$ cat config.mk
export PLATFORM = asap7
export DESIGN_NAME = mlp_batch_sequencer
export DESIGN_NICKNAME = d
export VERILOG_FILES = /design/src/rtl/mlp_pkg.sv /design/src/rtl/result_fifo.sv /design/src/rtl/mlp_batch_sequencer.sv
export SDC_FILE = /design/constraint.sdc
export NUM_CORES = 1
export LEC_CHECK = 0
export ABC_AREA = 1
export ABC_CLOCK_PERIOD_IN_PS = 480
export BUFFER_PORTS_ARGS = -buffer_cell BUFx2_ASAP7_75t_R
export CAP_MARGIN = 20
export CELL_PAD_IN_SITES_DETAIL_PLACEMENT = 1
export CELL_PAD_IN_SITES_GLOBAL_PLACEMENT = 2
export CORE_AREA = 1 1 19.5 15.1
export CORNER = TC
export CTS_CLUSTER_DIAMETER = 40
export DETAILED_ROUTE_END_ITERATION = 16
export DIE_AREA = 0 0 20.5 16.1
export PLACE_DENSITY_LB_ADDON = 0.1
export SYNTH_ARGS = -nofsm -noshare
export SYNTH_HDL_FRONTEND = slang
export SYNTH_SLANG_ARGS = --single-unit
export TNS_END_PERCENT = 1
$ cat constraint.sdc
# times in ps, capacitances in fF
create_clock -name clk -period 480 [get_ports clk]
set_input_delay 48 -clock clk [delete_from_list [all_inputs] [get_ports clk]]
set_output_delay 48 -clock clk [all_outputs]
set_load 1 [all_outputs]
$ cat src/rtl/mlp_pkg.sv
// Shared types for the MLP batch sequencer: sequencer states and the result
// entry stored in the result FIFO.
package mlp_pkg;

  localparam int IDX_W = 10;
  localparam int CLS_W = 4;

  typedef enum logic [2:0] {
    S_IDLE   = 3'd0,
    S_ISSUE  = 3'd1,
    S_WAIT   = 3'd2,
    S_PUSH   = 3'd3,
    S_FINISH = 3'd4,
    S_ERR    = 3'd5
  } seq_state_t;

  typedef struct packed {
    logic [IDX_W-1:0] idx;
    logic [CLS_W-1:0] cls;
    logic             match;
  } seq_result_t;

endpackage

$ cat src/rtl/result_fifo.sv
// Synchronous FIFO of sequencer results with full/empty flags; the head entry
// is presented combinationally on rd_data.
module result_fifo
  import mlp_pkg::*;
#(
  parameter int DEPTH = 4
) (
  input  logic        clk,
  input  logic        rst,
  input  logic        wr_en,
  input  seq_result_t wr_data,
  input  logic        rd_en,
  output seq_result_t rd_data,
  output logic        full,
  output logic        empty
);

  localparam int AW = (DEPTH > 1) ? $clog2(DEPTH) : 1;

  seq_result_t    mem_q [DEPTH];
  logic [AW:0]    wr_ptr_q;
  logic [AW:0]    rd_ptr_q;
  logic           do_push;
  logic           do_pop;

  // Pointers carry one extra wrap bit so full and empty are distinguishable.
  assign empty   = (wr_ptr_q == rd_ptr_q);
  assign full    = (wr_ptr_q[AW] != rd_ptr_q[AW]) &&
                   (wr_ptr_q[AW-1:0] == rd_ptr_q[AW-1:0]);
  assign do_push = wr_en && !full;
  assign do_pop  = rd_en && !empty;
  assign rd_data = mem_q[rd_ptr_q[AW-1:0]];

  always_ff @(posedge clk or negedge rst) begin
    if (!rst) begin
      wr_ptr_q <= '0;
      rd_ptr_q <= '0;
    end else begin
      if (do_push) wr_ptr_q <= wr_ptr_q + 1'b1;
      if (do_pop)  rd_ptr_q <= rd_ptr_q + 1'b1;
    end
  end

  always_ff @(posedge clk) begin
    if (do_push) mem_q[wr_ptr_q[AW-1:0]] <= wr_data;
  end

endmodule

$ cat src/rtl/mlp_batch_sequencer.sv
// Batch scheduler: runs one MLP inference per sample over a contiguous index
// range, scores each class against a label ROM and queues the results.
module mlp_batch_sequencer
  import mlp_pkg::*;
#(
  parameter int FIFO_DEPTH = 4,
  parameter int TIMEOUT    = 4095
) (
  input  logic             clk,
  input  logic             rst,
  input  logic             cmd_valid,
  output logic             cmd_ready,
  input  logic [IDX_W-1:0] cmd_base,
  input  logic [IDX_W:0]   cmd_count,
  output logic             mlp_start,
  output logic [IDX_W-1:0] mlp_test_num,
  input  logic [CLS_W-1:0] mlp_out,
  input  logic             mlp_done,
  output logic [IDX_W-1:0] label_addr,
  input  logic [CLS_W-1:0] label_data,
  output logic             res_valid,
  input  logic             res_ready,
  output logic [IDX_W-1:0] res_idx,
  output logic [CLS_W-1:0] res_class,
  output logic             res_match,
  output logic             busy,
  output logic             batch_done,
  output logic [IDX_W:0]   correct_cnt,
  output logic             timeout_err,
  output seq_state_t       dbg_state
);

  localparam int                WAIT_W    = $clog2(TIMEOUT + 1);
  localparam logic [WAIT_W-1:0] TIMEOUT_C = WAIT_W'(TIMEOUT);

  seq_state_t        state_q;
  logic [IDX_W-1:0]  idx_q;
  logic [IDX_W:0]    remaining_q;
  logic [WAIT_W-1:0] wait_q;
  logic [CLS_W-1:0]  cls_q;
  logic              match_q;
  logic              mlp_start_q;
  logic              batch_done_q;
  logic [IDX_W:0]    correct_q;
  logic              timeout_err_q;

  seq_result_t       push_entry;
  seq_result_t       head_entry;
  logic              fifo_full;
  logic              fifo_empty;
  logic              push_req;

  // Result handshake: an entry transfers on a rising clk edge where res_valid
  // and res_ready are both high; res_valid never depends on res_ready, and the
  // head entry stays stable while res_valid is high and res_ready is low.
  assign push_req   = (state_q == S_PUSH);
  assign push_entry = '{idx: idx_q, cls: cls_q, match: match_q};

  result_fifo #(
    .DEPTH (FIFO_DEPTH)
  ) u_result_fifo (
    .clk     (clk),
    .rst     (rst),
    .wr_en   (push_req),
    .wr_data (push_entry),
    .rd_en   (res_ready),
    .rd_data (head_entry),
    .full    (fifo_full),
    .empty   (fifo_empty)
  );

  always_ff @(posedge clk or negedge rst) begin
    if (!rst) begin
      state_q       <= S_IDLE;
      idx_q         <= '0;
      remaining_q   <= '0;
      wait_q        <= '0;
      cls_q         <= '0;
      match_q       <= 1'b0;
      mlp_start_q   <= 1'b0;
      batch_done_q  <= 1'b0;
      correct_q     <= '0;
      timeout_err_q <= 1'b0;
    end else begin
      mlp_start_q  <= 1'b0;
      batch_done_q <= 1'b0;
      unique case (state_q)
        S_IDLE: begin
          if (cmd_valid) begin
            idx_q         <= cmd_base;
            remaining_q   <= cmd_count;
            correct_q     <= '0;
            timeout_err_q <= 1'b0;
            if (cmd_count == '0) begin
              state_q      <= S_FINISH;
              batch_done_q <= 1'b1;
            end else begin
              state_q     <= S_ISSUE;
              mlp_start_q <= 1'b1;
            end
          end
        end
        S_ISSUE: begin
          wait_q  <= '0;
          state_q <= S_WAIT;
        end
        S_WAIT: begin
          // A completion arriving in the timeout cycle still counts.
          if (mlp_done) begin
            cls_q   <= mlp_out;
            match_q <= (mlp_out == label_data);
            state_q <= S_PUSH;
          end else if (wait_q == TIMEOUT_C) begin
            state_q       <= S_ERR;
            timeout_err_q <= 1'b1;
            batch_done_q  <= 1'b1;
          end else begin
            wait_q <= wait_q + 1'b1;
          end
        end
        S_PUSH: begin
          if (!fifo_full) begin
            correct_q   <= correct_q + {{IDX_W{1'b0}}, match_q};
            idx_q       <= idx_q + 1'b1;
            remaining_q <= remaining_q - 1'b1;
            if (remaining_q == (IDX_W+1)'(1)) begin
              state_q      <= S_FINISH;
              batch_done_q <= 1'b1;
            end else begin
              state_q     <= S_ISSUE;
              mlp_start_q <= 1'b1;
            end
          end
        end
        S_FINISH: state_q <= S_IDLE;
        S_ERR:    state_q <= S_IDLE;
        default:  state_q <= S_IDLE;
      endcase
    end
  end

  assign cmd_ready    = (state_q == S_IDLE);
  assign busy         = (state_q != S_IDLE);
  assign mlp_start    = mlp_start_q;
  assign mlp_test_num = idx_q;
  assign label_addr   = idx_q;
  assign batch_done   = batch_done_q;
  assign correct_cnt  = correct_q;
  assign timeout_err  = timeout_err_q;
  assign dbg_state    = state_q;

  assign res_valid = !fifo_empty;
  assign res_idx   = head_entry.idx;
  assign res_class = head_entry.cls;
  assign res_match = head_entry.match;

endmodule

==> results of run 1 <==
==> kinds of logic (layout without fill, tap and decap cells) <==
| kind of cell | Yosys count | after routing | share of synthesized area (%) |
|---|---|---|---|
| AO/OA/AOI/OAI | 262 | 262 | 27.92 |
| AND/OR/NAND/NOR | 231 | 231 | 20.68 |
| buffers and inverters | 173 | 263 | 9.487 |
| flip-flops | 121 | 121 | 38.25 |
| XOR/XNOR | 24 | 24 | 3.624 |
| other | 1 | 61 | 0.04119 |
==> what timing repair did <==
action | CTS | global route
hold endpoints to repair | 10 | 5
hold buffers | 12 | 3
setup buffers | 0 | 0
==> registers in the layout, indices dropped and copies added (netlist names) <==
name	count
u_result_fifo.wr_ptr_q	3
wait_q	12
timeout_err	1
match_q	1
remaining_q	11
u_result_fifo.mem_q	60
dbg_state	3
mlp_start	1
label_addr	10
batch_done	1
correct_cnt	11
u_result_fifo.rd_ptr_q	3
cls_q	4
==> power by group through the flow <==
stage               logic (mW)  clock network [mW]  registers [mW]
floorplan                0.852                   0           0.563
global placement         0.930                   0           0.607
detailed placement       0.943                   0           0.611
CTS                      0.947               0.361           0.602
global route             0.993               0.370           0.611
finish                   0.937               0.356           0.601
==> critical path, stage by stage, from the launching register on <==
cell         delay (ps)
DFFASRHQNx1          69
BUFx3                43
INVx1                33
NOR2x1               59
AO221x1              54
BUFx2                23
==> final cells by class <==
cell class | count | area share, %
tie cells | 61 | 2.204
inverters | 118 | 4.336
repair buffers | 113 | 6.974
clock inverters | 7 | 0.4939
flip-flops and latches | 121 | 33.56
well taps | 102 | 2.457
multi-input cells | 517 | 45.82
clock buffers | 25 | 4.156
==> stage by stage <==
stage / cells / hold WS (ps) / power, mW / utilization, % / setup slack, ps
after floorplan: 872 / 26.84 / 1.415 / - / 169.7
after global placement: 1017 / 51.75 / 1.537 / 44.95 / 91.77
after detailed placement: 1017 / 52.25 / 1.553 / 44.95 / 83.54
after CTS: 1061 / 0.5640 / 1.910 / 47.51 / 62.33
after global routing: 1064 / 0.1758 / 1.974 / 47.60 / 47.40
final: 1064 / 3.836 / 1.895 / 47.60 / 63.82
==> synth_stat cells (6+ instances only) <==
| cell | n |
|---|---|
| AOI21x1 | 47 |
| AO21x1 | 46 |
| OR3x1 | 9 |
| INVx1 | 114 |
| BUFx6f | 6 |
| NOR2x2 | 8 |
| NAND3x1 | 8 |
| DFFHQNx1 | 60 |
| AND2x2 | 18 |
| AND3x1 | 13 |
| AO221x1 | 15 |
| BUFx3 | 10 |
| NOR2x1 | 68 |
| DFFASRHQNx1 | 61 |
| XOR2x2 | 21 |
| BUFx2 | 37 |
| OA21x2 | 9 |
| NAND2x1 | 91 |
| NAND2x2 | 6 |
| OAI21x1 | 140 |
==> layout by cell type (no fill, tap or decap), types with 21 or more instances in the layout <==
cell type,count
AO21x1,46
AOI21x1,47
BUFx2,105
DFFASRHQNx1,61
DFFHQNx1,60
INVx1,114
NAND2x1,91
NOR2x1,68
OAI21x1,140
TIEHIx1,61
XOR2x2,21
==> final timing paths <==
check / from / end / slack, ps / depth (start not counted)
worst max-delay path: u_result_fifo.rd_ptr_q[0] / res_idx[0] / 64 / 5
worst min-delay path: cmd_base[4] / label_addr[4] / 4 / 4
worst max register to register: dbg_state[1] / remaining_q[10] / 75 / 6
worst min register to register: u_result_fifo.mem_q[3][10] / u_result_fifo.mem_q[3][10] / 52 / 1
max in group asynchronous: rst / remaining_q[6] / 335 / 3
min in group asynchronous: rst / wait_q[7] / 11 / 2
==> routing by layer <==
layer | track usage (%) | wire, um | vias up
M7 | 0 | 0 | -
M5 | 2.232 | 70 | 0
M4 | 2.567 | 144 | 72
M3 | 17.89 | 1146 | 269
M2 | 21.49 | 1005 | 4207
M1 | - | - | 2826
M6 | 0 | 0 | 0
==> flow_summary.toml, run 1 <==
[critical_path]
cp-start-kind = "flip-flop"
crit_type = "reg -> out"
cp-end-kind = "output port"
crit_fanout = 17
required_ps = 432
cp.arrival_ps = 368

[timing]
period_minus_slack_ps = 416.2
finalSetupViolCount = 0
rsz0062_at_grt = "false"
hold_viol = 0
fin_skew_ps = 5.244
slew_headroom_pct = 31.68
maxSlewViolCount = 0
finalCritPeriodShare_pct = 86.71
setup_tns_ps = 0
max_freq_mhz = 2403
worst_pin_slew_ps = 218.6

[clocking]
post_cts_resized = 0
cts_root_buf = "BUFx4"
numCtsBuffers = 17
htreeDepth = 4
clk_latency_ps = 84
clkTransAtPathRegs_ps = 15
clockBufferDepth = 2
numClockSinks = 121
cts_tree = "built"

[final_layout]
drive_above_1_share_pct = 22.45
register_area_um2 = 40.62
finish.net_count = 983
areaGrowthSynthToFinish_pct = 13.98
multiInputGateArea_um2 = 55.46
fin_area_um2 = 121.0
fill_cells = 1677
diodes = 0

[pwr]
power.internal_mw = 1.059
total_leakage_power_nw = 88.51
power_frac_seq_pct = 31.7
p_per_area_nw_per_um2 = 15650
p_sw_share_pct = 44.13
ir_drop_mv = 4.231
clockPowerShare_pct = 18.8
power_switching_uw = 836.2
pwr-share-comb_pct = 49.4

[grt]
grt_max_degree = 45
grt_overflow_total = 0
grt_pass1_wl_um = 3752
grt_pass1_vias = 7283
track_usage_pct = 9.046

[placement]
placed_cell_area_um2 = 114.3
place.gp.congestion = 0.5619
port_buffers = 88
hpwl_um = 1712

[route]
detail_route.wl_per_cell_um = 2.225
wl_um = 2367
route.vias.total = 7374
drc = 0
dr.pass1.iters = 4
via_per_inst = 6.930
antenna_left = 0
drtIter0Drc = 102

[synth]
yosysUniqueCellTypes = 34
yosysSeqAreaShare_pct = 38.25
synthTopCellsByArea = "DFFASRHQNx1 22%, DFFHQNx1 16%, OAI21x1 15%"
synth_seq_cells = 121
synth_flop_cell = "DFFASRHQNx1"
synthesis.area_um2 = 106.2
synthCells = 812
synthArstFlopShare_pct = 50.41
avgSynthCellArea_um2 = 0.1308
synth_warnings = 1
yosys.area.top_type_share_pct = 21.77
yosysTopAreaCell = "DFFASRHQNx1"

[run_status]
outcome = "complete, no violations"

[min_path]
hp-class = "in -> reg"

[die]
start_util_pct = 41.76
coreArea_um2 = 254.3
die-area_um2 = 330.1
io_pins = 89
row_count = 51
die_w_um = 20.50
die_h_um = 16.10

[flow_run]
cap_violations = 0
Power figures use the tool's default switching activity.
==> run 2: changes to the inputs <==
--- a/config.mk
+++ b/config.mk
@@ -17,6 +17,7 @@
 export DETAILED_ROUTE_END_ITERATION = 16
 export DIE_AREA = 0 0 20.5 16.1
 export PLACE_DENSITY_LB_ADDON = 0.1
+export RECOVER_POWER = 25
 export SYNTH_ARGS = -nofsm -noshare
 export SYNTH_HDL_FRONTEND = slang
 export SYNTH_SLANG_ARGS = --single-unit
==> run 2 against run 1 <==
Compared with the run above:
- non-clock buffer count is the same
- critical path type unchanged
- hold slack unchanged
- total power about the same
- fmax is the same
- design area barely moved
- combinational power hardly changed
- worst setup slack stayed put
- critical path depth did not move
- utilization is essentially flat
==> flow_summary.toml, run 2 (synthesized netlist as in run 1, its figures left out) <==
[flow_run]
cap_violations = 0

[critical_path]
r2r_setup_slack_ps = 75
critical_path_depth = 5
required_ps = 432
cp-end-kind = "output port"
slowest_delay_ps = 69
worst-path-buf-inv = 3
reg2regPathDepth = 6
cp_cell_sequence = "BUFx3 > INVx1 > NOR2x1 > AO221x1 > BUFx2"
crit_type = "reg -> out"
crit_fanout = 17
cp.arrival_ps = 368
cp_slowest_cell = "DFFASRHQNx1"
r2r_start = "dbg_state[1]"
crit_path_start = "u_result_fifo.rd_ptr_q[0]"
r2r-end = "remaining_q[10]"
critPathCapture = "res_idx[0]"
crit_family = "buffers and inverters"
cp-start-kind = "flip-flop"

[grt]
grt_max_degree = 45
use_m2_pct = 21.49
m3_usage_pct = 17.89
grtUsagem4_pct = 2.567
grt_overflow_total = 0
grt_most_used_layer = "M2"
grt_pass1_vias = 7283
grt_pass1_wl_um = 3752
track_usage_pct = 9.046

[timing]
max_freq_mhz = 2403
maxSlewViolCount = 0
hold_viol = 0
setup_tns_ps = 0
worst_pin_slew_ps = 218.1
rsz0062_at_grt = "false"
slew_headroom_pct = 31.84
period_minus_slack_ps = 416.2
finalSetupViolCount = 0
finalCritPeriodShare_pct = 86.71
fin_skew_ps = 5.244

[final_layout]
mostFrequentLayoutCells = "140 x OAI21x1, 114 x INVx1, 106 x BUFx2"
largest_register_ffs = 60
areaGrowthSynthToFinish_pct = 13.96
drive_above_1_share_pct = 22.45
finish.net_count = 983
layout_commonest_cell = "OAI21x1"
instances_no_fill = 1064
fill_cells = 1678
diodes = 0

[clocking]
post_cts_resized = 0
htreeDepth = 4
numCtsBuffers = 17
cts_tree = "built"
clk_latency_ps = 84
cts_setup_buffers = 0
ctsHoldBuffers = 12
clockBufferDepth = 2
cts_root_buf = "BUFx4"
clkTransAtPathRegs_ps = 15
numClockSinks = 121

[min_path]
hold_depth = 4
hp-class = "in -> reg"

[route]
drtIter0Drc = 102
drc = 0
via_per_inst = 6.930
wl_um = 2367
dr.pass1.iters = 4
antenna_left = 0
route.vias.total = 7374
detail_route.wl_per_cell_um = 2.225

[die]
die-area_um2 = 330.1
die_h_um = 16.10
io_pins = 89
die_w_um = 20.50
start_util_pct = 41.76
row_count = 51
coreArea_um2 = 254.3

[pwr]
total_leakage_power_nw = 88.47
p_per_area_nw_per_um2 = 15660
ir_drop_mv = 4.231

[placement]
port_buffers = 88
place.gp.congestion = 0.5619
hpwl_um = 1712
dp_cells = 1017

[run_status]
outcome = "complete, no violations"
[run 2: per-layer routing]
metal	vias to the layer above	routed length [um]
M7	-	0
M6	0	0
M5	0	70
M4	72	144
M3	269	1146
M2	4207	1005
M1	2826	-
[run 2: worst register-to-register path, stage delays in order, from the launching register on]
cell	delay, ps
DFFASRHQNx1	93
INVx4	25
AND3x1	35
OAI21x1	57
NAND2x2	102
NAND2x1	51
OAI21x1	20
[run 2: worst min-delay path by stage]
stage	start	endpoint	slack (ps)
floorplan	rst	batch_done	27
global placement	u_result_fifo.mem_q[3][6]	u_result_fifo.mem_q[3][6]	52
detailed placement	u_result_fifo.mem_q[3][10]	u_result_fifo.mem_q[3][10]	52
CTS	cmd_base[9]	label_addr[9]	0.6
global route	cmd_count[5]	remaining_q[5]	0.2
finish	cmd_base[4]	label_addr[4]	4
[run 2: final cells by class]
| type | instances | area, um2 | share of cell area, % |
|---|---|---|---|
| Inverter | 118 | 5.249 | 4.337 |
| Tie cell | 61 | 2.668 | 2.205 |
| Clock buffer | 25 | 5.030 | 4.156 |
| Timing Repair Buffer | 113 | 8.427 | 6.963 |
| Tap cell | 102 | 2.974 | 2.458 |
| Sequential cell | 121 | 40.62 | 33.56 |
| Clock inverter | 7 | 0.5978 | 0.4939 |
| Multi-Input combinational cell | 517 | 55.46 | 45.83 |
[run 2: metrics by stage]
stage                     cell area [um2]  power [mW]  worst slack [ps]  hold WS [ps]  utilization, %
after floorplan                     108.8       1.415             169.7         26.84               -
after global placement              114.3       1.537             91.77         51.75           44.95
after detailed placement            114.3       1.553             83.54         52.25           44.95
after CTS                           120.8       1.910             62.33        0.5640           47.51
after global routing                121.0       1.974             47.40        0.1758           47.59
final                               121.0       1.895             63.82         3.836           47.59
[run 2: power by group]
group,switching (mW),total [mW],internal [mW]
clock network,0.134,0.356,0.223
registers,0.122,0.601,0.480
logic,0.581,0.937,0.356
total,0.836,1.89,1.06
==> run 3: changes to the inputs <==
--- a/config.mk
+++ b/config.mk
@@ -5,17 +5,16 @@
 export SDC_FILE = /design/constraint.sdc
 export NUM_CORES = 1
 export LEC_CHECK = 0
-export ABC_AREA = 1
 export ABC_CLOCK_PERIOD_IN_PS = 480
 export BUFFER_PORTS_ARGS = -buffer_cell BUFx2_ASAP7_75t_R
 export CAP_MARGIN = 20
 export CELL_PAD_IN_SITES_DETAIL_PLACEMENT = 1
 export CELL_PAD_IN_SITES_GLOBAL_PLACEMENT = 2
-export CORE_AREA = 1 1 19.5 15.1
+export CORE_AREA = 1 1 18.4 14.3
 export CORNER = TC
 export CTS_CLUSTER_DIAMETER = 40
 export DETAILED_ROUTE_END_ITERATION = 16
-export DIE_AREA = 0 0 20.5 16.1
+export DIE_AREA = 0 0 19.4 15.3
 export PLACE_DENSITY_LB_ADDON = 0.1
 export RECOVER_POWER = 25
 export SYNTH_ARGS = -nofsm -noshare
==> run 3 against run 2 <==
Compared with the run above:
- first-iteration DRC count rose by 58%
- synthesized cell count is 16% lower
- utilization rose by 0.99 points
- global-route usage shrank 0.11 points
- synthesized area fell by 12%
- critical path type unchanged
- largest power group unchanged
==> flow_summary.toml, run 3 <==
[critical_path]
reg2regPathDepth = 5
crit_type = "reg -> out"
cp.arrival_ps = 366
crit_path_start = "u_result_fifo.rd_ptr_q[0]"
r2r_setup_slack_ps = 102
required_ps = 432
cp-start-kind = "flip-flop"
cp-end-kind = "output port"
r2r-end = "dbg_state[1]"
r2r_start = "wait_q[0]"
crit_fanout = 46

[synth]
yosys.area_share.xor_xnor_pct = 2.059
avgSynthCellArea_um2 = 0.1373
synth_comb_area_leader = "compound AO/OA/AOI/OAI gates"
synth_seq_cells = 121
synthCells = 681
synthTopCellsByArea = "DFFASRHQNx1 25%, DFFHQNx1 19%, AOI21x1 7.2%"
synthArstFlopShare_pct = 50.41
synth-compound-area-share_pct = 27.37
yosysMostFrequentCell = "DFFASRHQNx1"
synth_simple_gate_area_share_pct = 19.50
yosysUniqueCellTypes = 36
yosys.area.top_type_share_pct = 24.74
synthesis.area_um2 = 93.47
yosys.area_share.adder_pct = 0
yosys-top-cells-count = "61 x DFFASRHQNx1, 60 x DFFHQNx1, 60 x INVx1"
synth_warnings = 1
synth_flop_cell = "DFFASRHQNx1"
yosysSeqAreaShare_pct = 43.46
yosysTopAreaCell = "DFFASRHQNx1"

[placement]
port_buffers = 88
hpwl_um = 1483
dp_cells = 880
place.gp.congestion = 0.5287

[final_layout]
fill_cells = 1470
mostFrequentLayoutCells = "114 x BUFx2, 61 x DFFASRHQNx1, 61 x TIEHIx1"
layout_commonest_cell = "BUFx2"
instances_no_fill = 936
areaGrowthSynthToFinish_pct = 16.75
finish.net_count = 861
fin_util_pct = 48.58
diodes = 0
largest_register_ffs = 60
drive_above_1_share_pct = 35.95

[route]
via_per_inst = 7.235
drc = 0
antenna_left = 0
dr.pass1.iters = 4
drtIter0Drc = 161
detail_route.wl_per_cell_um = 2.272
route.vias.total = 6772
wl_um = 2127

[timing]
finalSetupViolCount = 0
rsz0062_at_grt = "false"
setup_tns_ps = 0
period_minus_slack_ps = 414.3
worst_pin_slew_ps = 211.6
maxSlewViolCount = 0
hold_viol = 0
fin_skew_ps = 5.525
slew_headroom_pct = 33.86
max_freq_mhz = 2414
finalCritPeriodShare_pct = 86.31

[pwr]
pwr-share-comb_pct = 45.6
power_frac_seq_pct = 34.7
p_sw_share_pct = 38.35
power_switching_uw = 698.0
clockPowerShare_pct = 19.7
p_per_area_nw_per_um2 = 16680
total_leakage_power_nw = 84.41
ir_drop_mv = 4.186
power.internal_mw = 1.122

[die]
die-area_um2 = 296.8
io_pins = 89
die_w_um = 19.40
coreArea_um2 = 224.6
start_util_pct = 41.61
row_count = 48
die_h_um = 15.30

[clocking]
htreeDepth = 4
clk_latency_ps = 85
cts_root_buf = "BUFx4"
cts_setup_buffers = 0
clkTransAtPathRegs_ps = 16
clockBufferDepth = 2
numCtsBuffers = 17
cts_tree = "built"
post_cts_resized = 0
numClockSinks = 121

[grt]
track_usage_pct = 8.934
grt_overflow_total = 0
grt_max_degree = 47
grt_pass1_vias = 6450
grt_pass1_wl_um = 3362

[flow_run]
cap_violations = 0

[run_status]
outcome = "complete, no violations"

[min_path]
hp-class = "in -> async"
run 3: cell type report:
class | count | area [um2] | share of cell area, %
clock buffer | 24 | 5.045 | 4.623
clock inverter | 8 | 0.6415 | 0.5878
tie | 61 | 2.668 | 2.445
inverter | 61 | 2.683 | 2.458
tap | 96 | 2.799 | 2.565
sequential | 121 | 40.62 | 37.22
multi-input combinational | 444 | 45.74 | 41.91
timing repair buffer | 121 | 8.938 | 8.190
run 3: metrics by stage:
step	total power, mW	setup WS (ps)	hold slack, ps	area [um2]
after floorplan	1.328	177.4	26.84	96.10
after global placement	1.458	110.6	51.19	101.7
after detailed placement	1.472	105.0	51.77	101.7
after CTS	1.831	62.57	0.6244	108.6
after global routing	1.893	45.49	0.3232	109.1
final	1.820	65.72	2.792	109.1
run 3: per-layer routing:
layer / vias up / track usage, % / wire length, um
M2: 3803 / 20.77 / 905
M6: 0 / 0 / 0
M7: - / 0 / 0
M1: 2576 / - / -
M5: 0 / 2.387 / 70
M3: 315 / 17.84 / 1030
M4: 78 / 2.494 / 121
run 3: power by group through the flow:
stage,Combinational [mW],Clock (mW),Sequential [mW]
detailed placement,0.832,0,0.640
floorplan,0.727,0,0.601
CTS,0.837,0.362,0.633
global placement,0.821,0,0.637
global route,0.876,0.374,0.643
finish,0.830,0.359,0.632
run 3: cells by family after synthesis:
family                 after synthesis
AO/OA/AOI/OAI                      230
XOR/XNOR                            12
buffers and inverters              115
flip-flops                         121
other                                1
AND/OR/NAND/NOR                    202
run 3: timing repair:
item / CTS / global route
hold buffers: 17 / 7
hold endpoints to repair: 16 / 7
setup endpoints to repair: 0 / 0
run 3: worst max-delay path by stage:
stage | endpoint | slack [ps] | depth (start not counted)
floorplan | correct_cnt[8] | 177 | 7
global placement | remaining_q[9] | 111 | 5
detailed placement | remaining_q[9] | 105 | 5
CTS | res_idx[6] | 63 | 6
global route | res_idx[6] | 45 | 6
finish | res_idx[6] | 66 | 6
run 3: critical path, cell delays in order, from the launching register on:
cell and delay [ps]:
DFFASRHQNx1 62, BUFx3 70, INVx1 30, BUFx3 47
OAI21x1 19, AO21x1 24, BUFx2 20
